<file path="src/rtl/rv_pipe_pkg.sv">
// Shared pipeline constants and the hazard FSM state type.
package rv_pipe_pkg;

   localparam logic [6:0] OPC_LOAD = 7'b0000011;

   // Register-source field positions inside a 32-bit RV32I instruction.
   localparam int RS1_MSB = 19;
   localparam int RS1_LSB = 15;
   localparam int RS2_MSB = 24;
   localparam int RS2_LSB = 20;

   typedef enum logic [1:0] {
      RUN        = 2'd0,
      LOAD_WAIT  = 2'd1,
      TRAP_FLUSH = 2'd2
   } hz_state_e;

endpackage

</file>
<file path="src/rtl/fwd_match.sv">
// Priority comparator for one source operand against the forwarding stages.
// Stage 0 is the youngest producer, so the lowest matching index wins.
module fwd_match
   import rv_pipe_pkg::*;
#(
   parameter int NUM_FWD = 2,
   parameter int SELW    = $clog2(NUM_FWD + 1)
) (
   input  logic [4:0]              rs,
   input  logic [NUM_FWD-1:0][4:0] fwd_rd,
   input  logic [NUM_FWD-1:0]      fwd_wren,
   output logic [SELW-1:0]         sel,
   output logic                    hit0
);

   // Scan oldest to youngest so a younger match overwrites an older one.
   always_comb begin
      sel = '0;
      for (int k = NUM_FWD - 1; k >= 0; k--) begin
         if ((rs != 5'd0) && fwd_wren[k] && (fwd_rd[k] == rs)) begin
            sel = SELW'(k + 1);
         end
      end
      hit0 = (rs != 5'd0) && fwd_wren[0] && (fwd_rd[0] == rs);
   end

endmodule

</file>
<file path="src/rtl/hazard_ctrl_unit.sv">
// Forwarding select, load-use stall FSM with timeout, and trap/branch flush
// sequencing for the ID/EX boundary.
module hazard_ctrl_unit
   import rv_pipe_pkg::*;
#(
   parameter int NUM_FWD      = 2,
   parameter int FLUSH_CYCLES = 2,
   parameter int LOAD_TIMEOUT = 15,
   parameter int SELW         = $clog2(NUM_FWD + 1)
) (
   input  logic                    clk,
   input  logic                    rst,
   input  logic [31:0]             ir_id,
   input  logic [NUM_FWD-1:0][4:0] fwd_rd,
   input  logic [NUM_FWD-1:0]      fwd_wren,
   input  logic [NUM_FWD-1:0]      fwd_is_load,
   input  logic                    mem_valid,
   input  logic                    br_taken,
   input  logic                    interrupt,
   input  logic                    is_mret,
   input  logic                    epc_taken,
   output logic [SELW-1:0]         fwd_sel_a,
   output logic [SELW-1:0]         fwd_sel_b,
   output logic                    stall_if,
   output logic                    stall_ex,
   output logic                    flush,
   output logic                    load_timeout
);

   localparam int WCW = $clog2(LOAD_TIMEOUT + 1);
   localparam int FCW = $clog2(FLUSH_CYCLES + 1);
   localparam logic [WCW-1:0] WAIT_MAX     = WCW'(LOAD_TIMEOUT);
   localparam logic [FCW-1:0] FLUSH_RELOAD = FCW'(FLUSH_CYCLES - 1);
   // A single-cycle trap flush finishes in the accept cycle itself.
   localparam bit MULTI_FLUSH = (FLUSH_CYCLES > 1);

   hz_state_e      state_q, state_d;
   logic [WCW-1:0] wait_cnt_q, wait_cnt_d;
   logic [FCW-1:0] flush_cnt_q, flush_cnt_d;

   logic [SELW-1:0] sel_a, sel_b;
   logic            hit0_a, hit0_b;
   logic            hz, redirect;
   logic            stall_if_c, stall_ex_c, flush_c, timeout_c;
   logic            unused_bits;

   assign unused_bits = ^{ir_id[31:RS2_MSB+1], ir_id[RS1_LSB-1:0], fwd_is_load};

   fwd_match #(.NUM_FWD(NUM_FWD), .SELW(SELW)) u_match_a (
      .rs       (ir_id[RS1_MSB:RS1_LSB]),
      .fwd_rd   (fwd_rd),
      .fwd_wren (fwd_wren),
      .sel      (sel_a),
      .hit0     (hit0_a)
   );

   fwd_match #(.NUM_FWD(NUM_FWD), .SELW(SELW)) u_match_b (
      .rs       (ir_id[RS2_MSB:RS2_LSB]),
      .fwd_rd   (fwd_rd),
      .fwd_wren (fwd_wren),
      .sel      (sel_b),
      .hit0     (hit0_b)
   );

   // Load-use hazard: a source needs the stage-0 load whose data is not back yet.
   assign hz       = (hit0_a | hit0_b) & fwd_is_load[0] & ~mem_valid;
   // A taken branch is ignored while the PC is being redirected to epc.
   assign redirect = is_mret | (br_taken & ~epc_taken);

   // Next-state, counter and control decode; priority interrupt > redirect > hazard.
   always_comb begin
      state_d     = state_q;
      wait_cnt_d  = wait_cnt_q;
      flush_cnt_d = flush_cnt_q;
      stall_if_c  = 1'b0;
      stall_ex_c  = 1'b0;
      flush_c     = 1'b0;
      timeout_c   = 1'b0;
      case (state_q)
         RUN, LOAD_WAIT: begin
            if (interrupt) begin
               flush_c     = 1'b1;
               stall_if_c  = 1'b1;
               stall_ex_c  = 1'b1;
               wait_cnt_d  = '0;
               flush_cnt_d = FLUSH_RELOAD;
               state_d     = MULTI_FLUSH ? TRAP_FLUSH : RUN;
            end else if (redirect) begin
               flush_c    = 1'b1;
               stall_if_c = 1'b1;
               wait_cnt_d = '0;
               state_d    = RUN;
            end else if (state_q == RUN) begin
               if (hz) begin
                  stall_if_c = 1'b1;
                  stall_ex_c = 1'b1;
                  wait_cnt_d = WCW'(1);
                  state_d    = LOAD_WAIT;
               end
            end else if (mem_valid) begin
               wait_cnt_d = '0;
               state_d    = RUN;
            end else if (wait_cnt_q == WAIT_MAX) begin
               timeout_c  = 1'b1;
               wait_cnt_d = '0;
               state_d    = RUN;
            end else begin
               stall_if_c = 1'b1;
               stall_ex_c = 1'b1;
               if (wait_cnt_q < WAIT_MAX) begin
                  wait_cnt_d = wait_cnt_q + WCW'(1);
               end
            end
         end
         TRAP_FLUSH: begin
            flush_c    = 1'b1;
            stall_if_c = 1'b1;
            if (interrupt) begin
               flush_cnt_d = FLUSH_RELOAD;
               if (FLUSH_RELOAD == '0) begin
                  state_d = RUN;
               end
            end else if (flush_cnt_q <= FCW'(1)) begin
               flush_cnt_d = '0;
               state_d     = RUN;
            end else begin
               flush_cnt_d = flush_cnt_q - FCW'(1);
            end
         end
         default: begin
            state_d     = RUN;
            wait_cnt_d  = '0;
            flush_cnt_d = '0;
         end
      endcase
   end

   // State and counter registers with synchronous reset.
   always_ff @(posedge clk) begin
      if (rst) begin
         state_q     <= RUN;
         wait_cnt_q  <= '0;
         flush_cnt_q <= '0;
      end else begin
         state_q     <= state_d;
         wait_cnt_q  <= wait_cnt_d;
         flush_cnt_q <= flush_cnt_d;
      end
   end

   // Every output is forced low while reset is held.
   always_comb begin
      fwd_sel_a    = rst ? '0 : sel_a;
      fwd_sel_b    = rst ? '0 : sel_b;
      stall_if     = ~rst & stall_if_c;
      stall_ex     = ~rst & stall_ex_c;
      flush        = ~rst & flush_c;
      load_timeout = ~rst & timeout_c;
   end

endmodule
</file>
<file path="config.mk">
export PLATFORM = asap7
export DESIGN_NAME = hazard_ctrl_unit
export DESIGN_NICKNAME = d
export VERILOG_FILES = /design/src/rtl/rv_pipe_pkg.sv /design/src/rtl/fwd_match.sv /design/src/rtl/hazard_ctrl_unit.sv
export SDC_FILE = /design/constraint.sdc
export NUM_CORES = 1
export LEC_CHECK = 0
export BUFFER_PORTS_ARGS = -buffer_cell BUFx2_ASAP7_75t_R
export CORE_ASPECT_RATIO = 0.7
export CORE_MARGIN = 0.75
export CORE_UTILIZATION = 49
export CORNER = TC
export CTS_CLUSTER_DIAMETER = 10
export DETAILED_ROUTE_END_ITERATION = 8
export PLACE_DENSITY = 0.87
export SYNTH_ARGS = -nofsm -noshare
export SYNTH_HDL_FRONTEND = slang
export SYNTH_HIERARCHICAL = 1
export SYNTH_MINIMUM_KEEP_SIZE = 0
export SYNTH_SLANG_ARGS = --single-unit
</file>
<file path="constraint.sdc">
# times in ps, capacitances in fF
create_clock -name clk -period 700 [get_ports clk]
set_input_delay 140 -clock clk [delete_from_list [all_inputs] [get_ports clk]]
set_output_delay 140 -clock clk [all_outputs]
set_load 1 [all_outputs]
</file>
==> impl_metrics.py, run 1 <==
metrics = {
    "run_status": {
        "status": "finished clean",
    },
    "hold_path": {
        "worstHoldPathType": "flip-flop to flip-flop",
    },
    "floorplanning": {
        "die_x_um": 7.70,
        "die_h_um": 5.84,
        "core_area_um2": 24.9,
        "io_pins": 61,
        "start_util_pct": 52.8,
        "dieArea_um2": 44.9,
        "num_rows": 15,
    },
    "critical_path": {
        "path_max_fanout": 3,
        "crit_chain": "BUFx2 -> OR5x1 -> AND3x1 -> NAND2x1 -> INVx1 -> OA211x2 -> AO32x1 -> AO21x1 -> AND3x1 -> BUFx2",
        "cpPeakStageDelay_ps": 54,
        "cpLargestDelayFamily": "simple AND/OR/NAND/NOR gates",
        "critPathArrivalTime_ps": 401,
        "cp_slowest_cell": "OR5x1",
        "crit_type": "primary input to output pin",
        "path_buf_inv": 3,
        "crit_path_end_kind": "output pin",
        "required_ps": 560,
        "startpoint_type": "primary input",
    },
    "place": {
        "io_buffers": 37,
        "hpwl_um": 251,
        "pre_cts_ws_ps": 162,
        "place_congestion": 0.570,
    },
    "logic_synthesis": {
        "syn_area_per_cell_um2": 0.114,
        "yosys.cell_types.count": 29,
        "synth.largest_area_cell": "DFFHQNx1",
        "synth.top_cell.area_share_pct": 17.7,
        "synth.area.top_cells": "DFFHQNx1 (18%), XNOR2x2 (15%), OA21x2 (8.5%), INVx1 (6.6%), AND2x2 (4.7%)",
        "postSynthCellCount": 116,
        "syn_area_um2": 13.2,
        "yosysSeqAreaShare_pct": 17.7,
        "syn_nets": 169,
        "yosysWarnings": 34,
        "synth-seq-cells": 8,
    },
    "layout": {
        "post-route-util_pct": 66.8,
        "drive_gt1_share_pct": 55.3,
        "mostFrequentLayoutCells": "BUFx2 (40), INVx1 (20), XNOR2x2 (12)",
        "fin_nets": 207,
        "final_common_cell": "BUFx2",
        "diodes": 0,
        "num-fill-cells": 145,
        "area_delta_synth_final_pct": 26.6,
    },
    "drt": {
        "totalWireLength_um": 293,
        "dr_wl_m3_um": 120,
        "ant_nets": 0,
        "vias": 1205,
        "viasPerCell": 6.62,
        "drc": 0,
        "wl_m4_um": 33,
        "first_pass_iters": 2,
        "wire_per_inst_um": 1.61,
        "top_layer": "M5",
        "drt_iter0_drc": 16,
        "wl_m2_um": 122,
    },
    "power": {
        "p_leak_nw": 13.7,
        "sw_frac_of_total_pct": 30.0,
        "seqPwrFrac_pct": 37.1,
        "ir_drop_uv": 695,
        "combinationalPowerShare_pct": 40.2,
        "clockPowerShare_pct": 22.8,
        "p_switching_w": 0.0000116,
        "power_density_mw_per_mm2": 2310,
        "internal_power_w": 0.0000270,
    },
    "clock_network": {
        "insertion_delay_ps": 37,
        "tritoncts": "built",
        "path_clk_slew_ps": 15,
        "postCtsHoldBufs": 0,
        "ctsResizeCount": 0,
        "clock_path_buffers": 2,
        "cts-root-buf": "BUFx2",
        "cts_sinks": 8,
        "cts_made_buffers": 3,
        "htreeDepth": 1,
        "postCtsSetupRepairBufs": 0,
    },
    "global_routing": {
        "grt_remaining_overflow": 0,
        "grt_pass1_vias": 1178,
        "grt_first_pass_wirelength_um": 467,
        "grt.total_usage_pct": 8.21,
        "grt_max_degree": 10,
    },
    "sta": {
        "rsz0062_at_grt": "false",
        "timing.final.crit_share_pct": 77.2,
        "skew_ps": 1.75,
        "finalSetupViolations": 0,
        "setup_ws_ps": 159,
        "finalSetupTns_ps": 0,
        "fmaxAchievable_ghz": 1.85,
        "relSlewSlack_pct": 78.8,
        "hold_violations": 0,
        "worst_hold_slack_ps": 61.6,
        "worst_pin_slew_ps": 68.0,
        "slew_violations": 0,
        "period_minus_slack_ps": 541,
    },
    "run": {
        "max_cap_viol_count": 0,
    },
}
-- Yosys cell counts (all sizes together) --
cell and n:
INV 21, XNOR2 12, OA21 11, DFFHQN 8, AND2 7, AND4 6
AO21 6, NOR2 5, OR3 5, AND3 4, AOI22 4, BUF 4
OR2 4, NAND2 3, OR4 3, AOI221 2, OA222 2, OR5 2
AO221 1, AO32 1, AOI21 1, NOR3 1, OA211 1, OA31 1
OAI21 1
-- stage by stage --
step	cells	instance area [um^2]	power, W
floorplan	116	13.2	0.0000246
detailed placement	179	16.4	0.0000301
global placement	179	16.4	0.0000298
CTS	182	16.7	0.0000385
global route	182	16.7	0.0000399
finish	182	16.7	0.0000386
-- worst register-to-register path, stage delays in order, from the launching register on --
cell and delay [ps]:
DFFHQNx1 78, INVx4 19, OR2x2 31, OR4x2 55
OR3x1 34, AOI221x1 16
-- worst paths after layout --
path / startpoint / end / slack [ps] / cells after the start
setup / recovery: ir_id[19] / stall_ex / 159 / 10
setup reg to reg: state_q[1] / wait_cnt_q[2] / 452 / 5
hold / removal: wait_cnt_q[3] / wait_cnt_q[3] / 62 / 1
hold reg to reg: wait_cnt_q[3] / wait_cnt_q[3] / 62 / 1
-- flip-flops by register name, summed over array words and instances, names as in the netlist --
register     cells
flush_cnt_q      2
state_q          2
wait_cnt_q       4
-- area by class of cell --
type / count / area [um^2] / area share [%]
well taps: 30 / 0.875 / 5.25
multi-input cells: 83 / 9.58 / 57.5
repair buffers: 37 / 2.70 / 16.2
inverters: 21 / 0.962 / 5.77
flip-flops and latches: 8 / 2.33 / 14.0
clock buffers: 3 / 0.219 / 1.31
-- kinds of logic after synthesis --
family / after synthesis / share of synthesized area (%)
xor gates and xnor gates: 12 / 14.6
and+or+nand+nor: 40 / 28.9
buffers and inverters: 25 / 9.52
DFF: 8 / 17.7
AOI/OAI and AO/OA: 31 / 29.2
-- per-layer routing --
metal | vias to the layer above | GRT usage, %
M1 | 480 | -
M2 | 615 | 19.7
M3 | 82 | 13.8
M4 | 28 | 3.09
M5 | 0 | 3.83
M6 | 0 | 0
M7 | - | 0
-- power groups by stage --
stage	clock, W	combinational, W	sequential [W]
after floorplan	0	0.00000993	0.0000146
after global placement	0	0.0000151	0.0000147
after detailed placement	0	0.0000154	0.0000147
after CTS	0.00000881	0.0000154	0.0000143
after global routing	0.00000952	0.0000161	0.0000143
final	0.00000877	0.0000155	0.0000143
Power figures use the tool's default switching activity.
==> run 2: changes to the inputs <==
--- a/config.mk
+++ b/config.mk
@@ -8,11 +8,11 @@
 export BUFFER_PORTS_ARGS = -buffer_cell BUFx2_ASAP7_75t_R
 export CORE_ASPECT_RATIO = 0.7
 export CORE_MARGIN = 0.75
-export CORE_UTILIZATION = 49
+export CORE_UTILIZATION = 45
 export CORNER = TC
 export CTS_CLUSTER_DIAMETER = 10
 export DETAILED_ROUTE_END_ITERATION = 8
-export PLACE_DENSITY = 0.87
+export PLACE_DENSITY = 0.81
 export SYNTH_ARGS = -nofsm -noshare
 export SYNTH_HDL_FRONTEND = slang
 export SYNTH_HIERARCHICAL = 1
==> constraint.sdc (replaced) <==
# times in ps, capacitances in fF
create_clock -name clk -period 560 [get_ports clk]
set_input_delay 112 -clock clk [delete_from_list [all_inputs] [get_ports clk]]
set_output_delay 112 -clock clk [all_outputs]
set_load 1 [all_outputs]
==> run 2 against run 1 <==
Net effect:
- combinational power increased by 24%
- critical path depth unchanged
- die area increased by 6.8%
- clock skew increased by 1.3 ps
- final cell count increased by 1.1%
- wire length decreased by 5.8%
- via count decreased by 3.1%
- highest routed layer unchanged
==> impl_metrics.py, run 2 (synthesis results as in run 1) <==
metrics = {
    "power": {
        "ir_drop_uv": 580,
        "total_power_w": 0.0000483,
        "internal_power_w": 0.0000337,
        "p_leak_nw": 13.7,
        "clockPowerShare_pct": 23.2,
        "p_switching_w": 0.0000145,
        "seqPwrFrac_pct": 37.0,
        "power_density_mw_per_mm2": 2890,
        "combinationalPowerShare_pct": 39.8,
        "sw_frac_of_total_pct": 30.1,
    },
    "critical_path": {
        "critPathArrivalTime_ps": 370,
        "crit_start": "ir_id[24]",
        "cpPeakStageDelay_ps": 53,
        "crit_chain": "BUFx2 -> OR5x1 -> AND3x1 -> NAND2x1 -> INVx1 -> OA211x2 -> AO32x1 -> AO21x1 -> AND3x1 -> BUFx2",
        "r2r_slack_ps": 310,
        "r2r_end": "wait_cnt_q[2]",
        "startpoint_type": "primary input",
        "crit_type": "primary input to output pin",
        "cp_slowest_cell": "OR5x1",
        "ff2ff_path_depth": 5,
        "required_ps": 448,
        "path_max_fanout": 3,
        "crit_path_end_kind": "output pin",
        "rr_startpoint": "state_q[1]",
        "endpoint": "stall_ex",
    },
    "place": {
        "place_congestion": 0.518,
        "hpwl_um": 242,
        "io_buffers": 37,
    },
    "clock_network": {
        "postCtsHoldBufs": 0,
        "cts_made_buffers": 3,
        "cts_sinks": 8,
        "clock_path_buffers": 2,
        "tritoncts": "built",
        "postCtsSetupRepairBufs": 0,
        "htreeDepth": 1,
        "ctsResizeCount": 0,
        "path_clk_slew_ps": 17,
        "cts-root-buf": "BUFx2",
        "insertion_delay_ps": 38,
    },
    "floorplanning": {
        "dieArea_um2": 48.0,
        "num_rows": 16,
        "start_util_pct": 47.4,
        "die_h_um": 6.03,
        "io_pins": 61,
        "die_x_um": 7.96,
        "core_area_um2": 27.8,
    },
    "drt": {
        "wl_m4_um": 37,
        "wl_m2_um": 102,
        "dr_wl_m3_um": 125,
        "viasPerCell": 6.35,
        "totalWireLength_um": 276,
        "drc": 0,
        "ant_nets": 0,
        "wire_per_inst_um": 1.50,
        "drt_iter0_drc": 4,
        "first_pass_iters": 2,
        "vias": 1168,
        "top_layer": "M5",
    },
    "sta": {
        "relSlewSlack_pct": 77.9,
        "period_minus_slack_ps": 482,
        "finalSetupTns_ps": 0,
        "finalSetupViolations": 0,
        "slew_violations": 0,
        "fmaxAchievable_ghz": 2.07,
        "skew_ps": 3.05,
        "rsz0062_at_grt": "false",
        "worst_pin_slew_ps": 70.8,
        "hold_violations": 0,
        "timing.final.crit_share_pct": 86.1,
    },
    "layout": {
        "diodes": 0,
        "mostFrequentLayoutCells": "BUFx2 (40), INVx1 (20), XNOR2x2 (12)",
        "fin_nets": 207,
        "top_regs": "wait_cnt_q x4, flush_cnt_q x2, state_q x2",
        "regMostFlops": "wait_cnt_q",
        "drive_gt1_share_pct": 55.3,
        "final_common_cell": "BUFx2",
        "post-route-util_pct": 60.2,
        "largest_register_ffs": 4,
        "area_delta_synth_final_pct": 27.0,
    },
    "run": {
        "max_cap_viol_count": 0,
    },
    "hold_path": {
        "worstHoldPathType": "flip-flop to flip-flop",
    },
    "global_routing": {
        "grt.total_usage_pct": 7.82,
        "grt_max_degree": 10,
        "grt_pass1_vias": 1231,
        "grt_first_pass_wirelength_um": 466,
        "grt_remaining_overflow": 0,
    },
    "run_status": {
        "status": "finished clean",
    },
}
-- run 2: cell type report --
type,instances,area [um^2]
sequential,8,2.33
tap,32,0.933
timing repair buffer,37,2.70
inverter,21,0.962
clock buffer,3,0.219
fill,157,11.0
multi-input combinational,83,9.58
-- run 2: worst max-delay path: cells and delay by family --
kind / cells / cell delay, ps
and+or+nand+nor: 4 / 105
AOI/OAI and AO/OA: 3 / 97
buffers and inverters: 3 / 55
-- run 2: worst min-delay path by stage --
stage                             start            end  slack (ps)  cells past startpoint
after floorplan           wait_cnt_q[3]  wait_cnt_q[3]          58                      1
after global placement    wait_cnt_q[3]  wait_cnt_q[3]          61                      1
after detailed placement  wait_cnt_q[3]  wait_cnt_q[3]          60                      1
after CTS                 wait_cnt_q[3]  wait_cnt_q[3]          62                      1
after global routing      wait_cnt_q[3]  wait_cnt_q[3]          65                      1
final                     wait_cnt_q[3]  wait_cnt_q[3]          62                      1
-- run 2: layer usage --
metal / up-vias / track usage (%)
M5: 0 / 1.93
M3: 88 / 15.2
M6: 0 / 0
M1: 480 / -
M4: 21 / 3.91
M7: - / 0
M2: 579 / 17.0
-- run 2: stage by stage --
stage,worst slack [ps],hold WS (ps),cell area [um^2],cells
6_report,78.0,62.4,16.7,184
3_5_place_dp,79.7,59.8,16.5,181
3_3_place_gp,81.2,60.9,16.5,181
5_1_grt,70.2,64.7,16.7,184
2_1_floorplan,132,57.9,13.2,116
4_1_cts,79.5,61.5,16.7,184
-- run 2: power groups by stage --
stage          logic (W)  clock network, W  registers [W]
5_1_grt        0.0000202         0.0000118      0.0000179
2_1_floorplan  0.0000124                 0      0.0000183
4_1_cts        0.0000192         0.0000113      0.0000178
3_3_place_gp   0.0000189                 0      0.0000183
6_report       0.0000192         0.0000112      0.0000178
3_5_place_dp   0.0000192                 0      0.0000184
==> run 3: changes to the inputs <==
--- a/config.mk
+++ b/config.mk
@@ -12,7 +12,8 @@
 export CORNER = TC
 export CTS_CLUSTER_DIAMETER = 10
 export DETAILED_ROUTE_END_ITERATION = 8
-export PLACE_DENSITY = 0.81
+export GPL_TIMING_DRIVEN = 0
+export PLACE_DENSITY_LB_ADDON = 0.1
 export SYNTH_ARGS = -nofsm -noshare
 export SYNTH_HDL_FRONTEND = slang
 export SYNTH_HIERARCHICAL = 1
==> run 3 against run 2 <==
Net effect:
- setup slack improved by 0.52 ps
- first-iteration DRC count grew to 3.0 times the previous value
- final cell count rose by 1.6%
- die area unchanged
- critical path depth unchanged
- worst hold slack worse by 0.80 ps
- cell area grew 1.3%
- utilization up 0.79 points
- clock skew down 1.3 ps
- critical path type unchanged
==> impl_metrics.py, run 3 (synthesis results as in run 1) <==
metrics = {
    "run_status": {
        "status": "finished clean",
    },
    "hold_path": {
        "worstHoldPathType": "flip-flop to flip-flop",
    },
    "clock_network": {
        "path_clk_slew_ps": 15,
        "postCtsSetupRepairBufs": 0,
        "postCtsHoldBufs": 0,
        "clock_path_buffers": 2,
        "cts_made_buffers": 3,
        "insertion_delay_ps": 37,
        "htreeDepth": 1,
        "tritoncts": "built",
        "ctsResizeCount": 0,
        "cts_sinks": 8,
        "cts-root-buf": "BUFx2",
    },
    "place": {
        "io_buffers": 36,
        "dp_cells": 184,
        "pre_cts_ws_ps": 79.0,
        "hpwl_um": 242,
        "place_congestion": 0.516,
    },
    "drt": {
        "wire_per_inst_um": 1.53,
        "viasPerCell": 6.49,
        "first_pass_iters": 4,
        "drc": 0,
        "vias": 1213,
        "ant_nets": 0,
        "drt_iter0_drc": 12,
        "totalWireLength_um": 287,
    },
    "critical_path": {
        "critPathArrivalTime_ps": 369,
        "crit_path_end_kind": "output pin",
        "path_max_fanout": 3,
        "startpoint_type": "primary input",
        "required_ps": 448,
        "crit_type": "primary input to output pin",
    },
    "power": {
        "p_leak_nw": 14.1,
        "power_density_mw_per_mm2": 2840,
        "clockPowerShare_pct": 22.6,
        "seqPwrFrac_pct": 37.1,
        "sw_frac_of_total_pct": 29.8,
        "internal_power_w": 0.0000338,
        "ir_drop_uv": 673,
        "p_switching_w": 0.0000143,
        "combinationalPowerShare_pct": 40.3,
    },
    "layout": {
        "drive_gt1_share_pct": 56.1,
        "num-fill-cells": 175,
        "mostFrequentLayoutCells": "BUFx2 (43), INVx1 (20), XNOR2x2 (12)",
        "final_common_cell": "BUFx2",
        "largest_register_ffs": 4,
        "fin_cells": 187,
        "diodes": 0,
        "fin_nets": 210,
        "regMostFlops": "wait_cnt_q",
        "area_delta_synth_final_pct": 28.7,
        "top_regs": "wait_cnt_q x4, flush_cnt_q x2, state_q x2",
    },
    "sta": {
        "rsz0062_at_grt": "false",
        "finalSetupViolations": 0,
        "finalSetupTns_ps": 0,
        "skew_ps": 1.78,
        "fmaxAchievable_ghz": 2.08,
        "timing.final.crit_share_pct": 86.0,
        "hold_violations": 0,
        "worst_pin_slew_ps": 67.4,
        "relSlewSlack_pct": 78.9,
        "setup_ws_ps": 78.5,
        "slew_violations": 0,
        "period_minus_slack_ps": 481,
    },
    "floorplanning": {
        "die_x_um": 7.96,
        "io_pins": 61,
        "die_h_um": 6.03,
        "core_area_um2": 27.8,
        "dieArea_um2": 48.0,
        "start_util_pct": 47.4,
        "num_rows": 16,
    },
    "run": {
        "max_cap_viol_count": 0,
    },
    "global_routing": {
        "grt_max_degree": 10,
        "grt_remaining_overflow": 0,
        "grt.total_usage_pct": 7.74,
        "grt_first_pass_wirelength_um": 456,
        "grt_pass1_vias": 1174,
    },
}
run 3: cell types whose count changed in the layout (fill, tap and decap cells not counted):
cell | before | now
BUFx2 | 40 | 43
run 3: power groups by stage:
stage               Combinational, W  Sequential, W  Clock (W)
floorplan                  0.0000124      0.0000183          0
global placement           0.0000191      0.0000184          0
detailed placement         0.0000193      0.0000184          0
CTS                        0.0000193      0.0000179  0.0000110
global route               0.0000203      0.0000179  0.0000118
finish                     0.0000194      0.0000179  0.0000109
run 3: area by class of cell:
cell class	instances	area (um^2)	area share [%]
plain buffers	4	0.292	1.72
inverters	21	0.962	5.68
flip-flops and latches	8	2.33	13.8
clock buffers	3	0.219	1.29
repair buffers	36	2.62	15.5
multi-input cells	83	9.58	56.5
well taps	32	0.933	5.51
run 3: per-layer routing:
layer | part of all wire (%) | wire length (um) | vias up | global-route usage (%)
M1 | - | - | 486 | -
M2 | 40 | 115 | 608 | 19.3
M3 | 41 | 117 | 92 | 12.8
M4 | 13 | 36 | 27 | 3.18
M5 | 5.9 | 17 | 0 | 2.90
M6 | 0 | 0 | 0 | 0
M7 | 0 | 0 | - | 0
run 3: stage by stage:
| step | area (um^2) | hold WS, ps | utilization, % | power (W) |
|---|---|---|---|---|
| 2_1_floorplan | 13.2 | 57.9 | - | 0.0000307 |
| 3_3_place_gp | 16.7 | 61.2 | 60.2 | 0.0000375 |
| 3_5_place_dp | 16.7 | 60.6 | 60.2 | 0.0000376 |
| 4_1_cts | 16.9 | 61.5 | 61.0 | 0.0000482 |
| 5_1_grt | 16.9 | 63.4 | 61.0 | 0.0000500 |
| 6_report | 16.9 | 61.6 | 61.0 | 0.0000481 |
run 3: path summary, 6_finish.rpt:
kind	cells after the start	start	slack [ps]	to
setup / recovery	10	ir_id[16]	79	stall_ex
hold / removal	1	wait_cnt_q[3]	62	wait_cnt_q[3]
setup reg to reg	5	state_q[1]	311	wait_cnt_q[2]
hold reg to reg	1	wait_cnt_q[3]	62	wait_cnt_q[3]
run 3: critical path: stages:
cell and delay, ps:
BUFx2 20, OR5x1 51, AND3x1 23, NAND2x1 15, INVx1 17, OA211x2 35
AO32x1 37, AO21x1 23, AND3x1 16, BUFx2 19
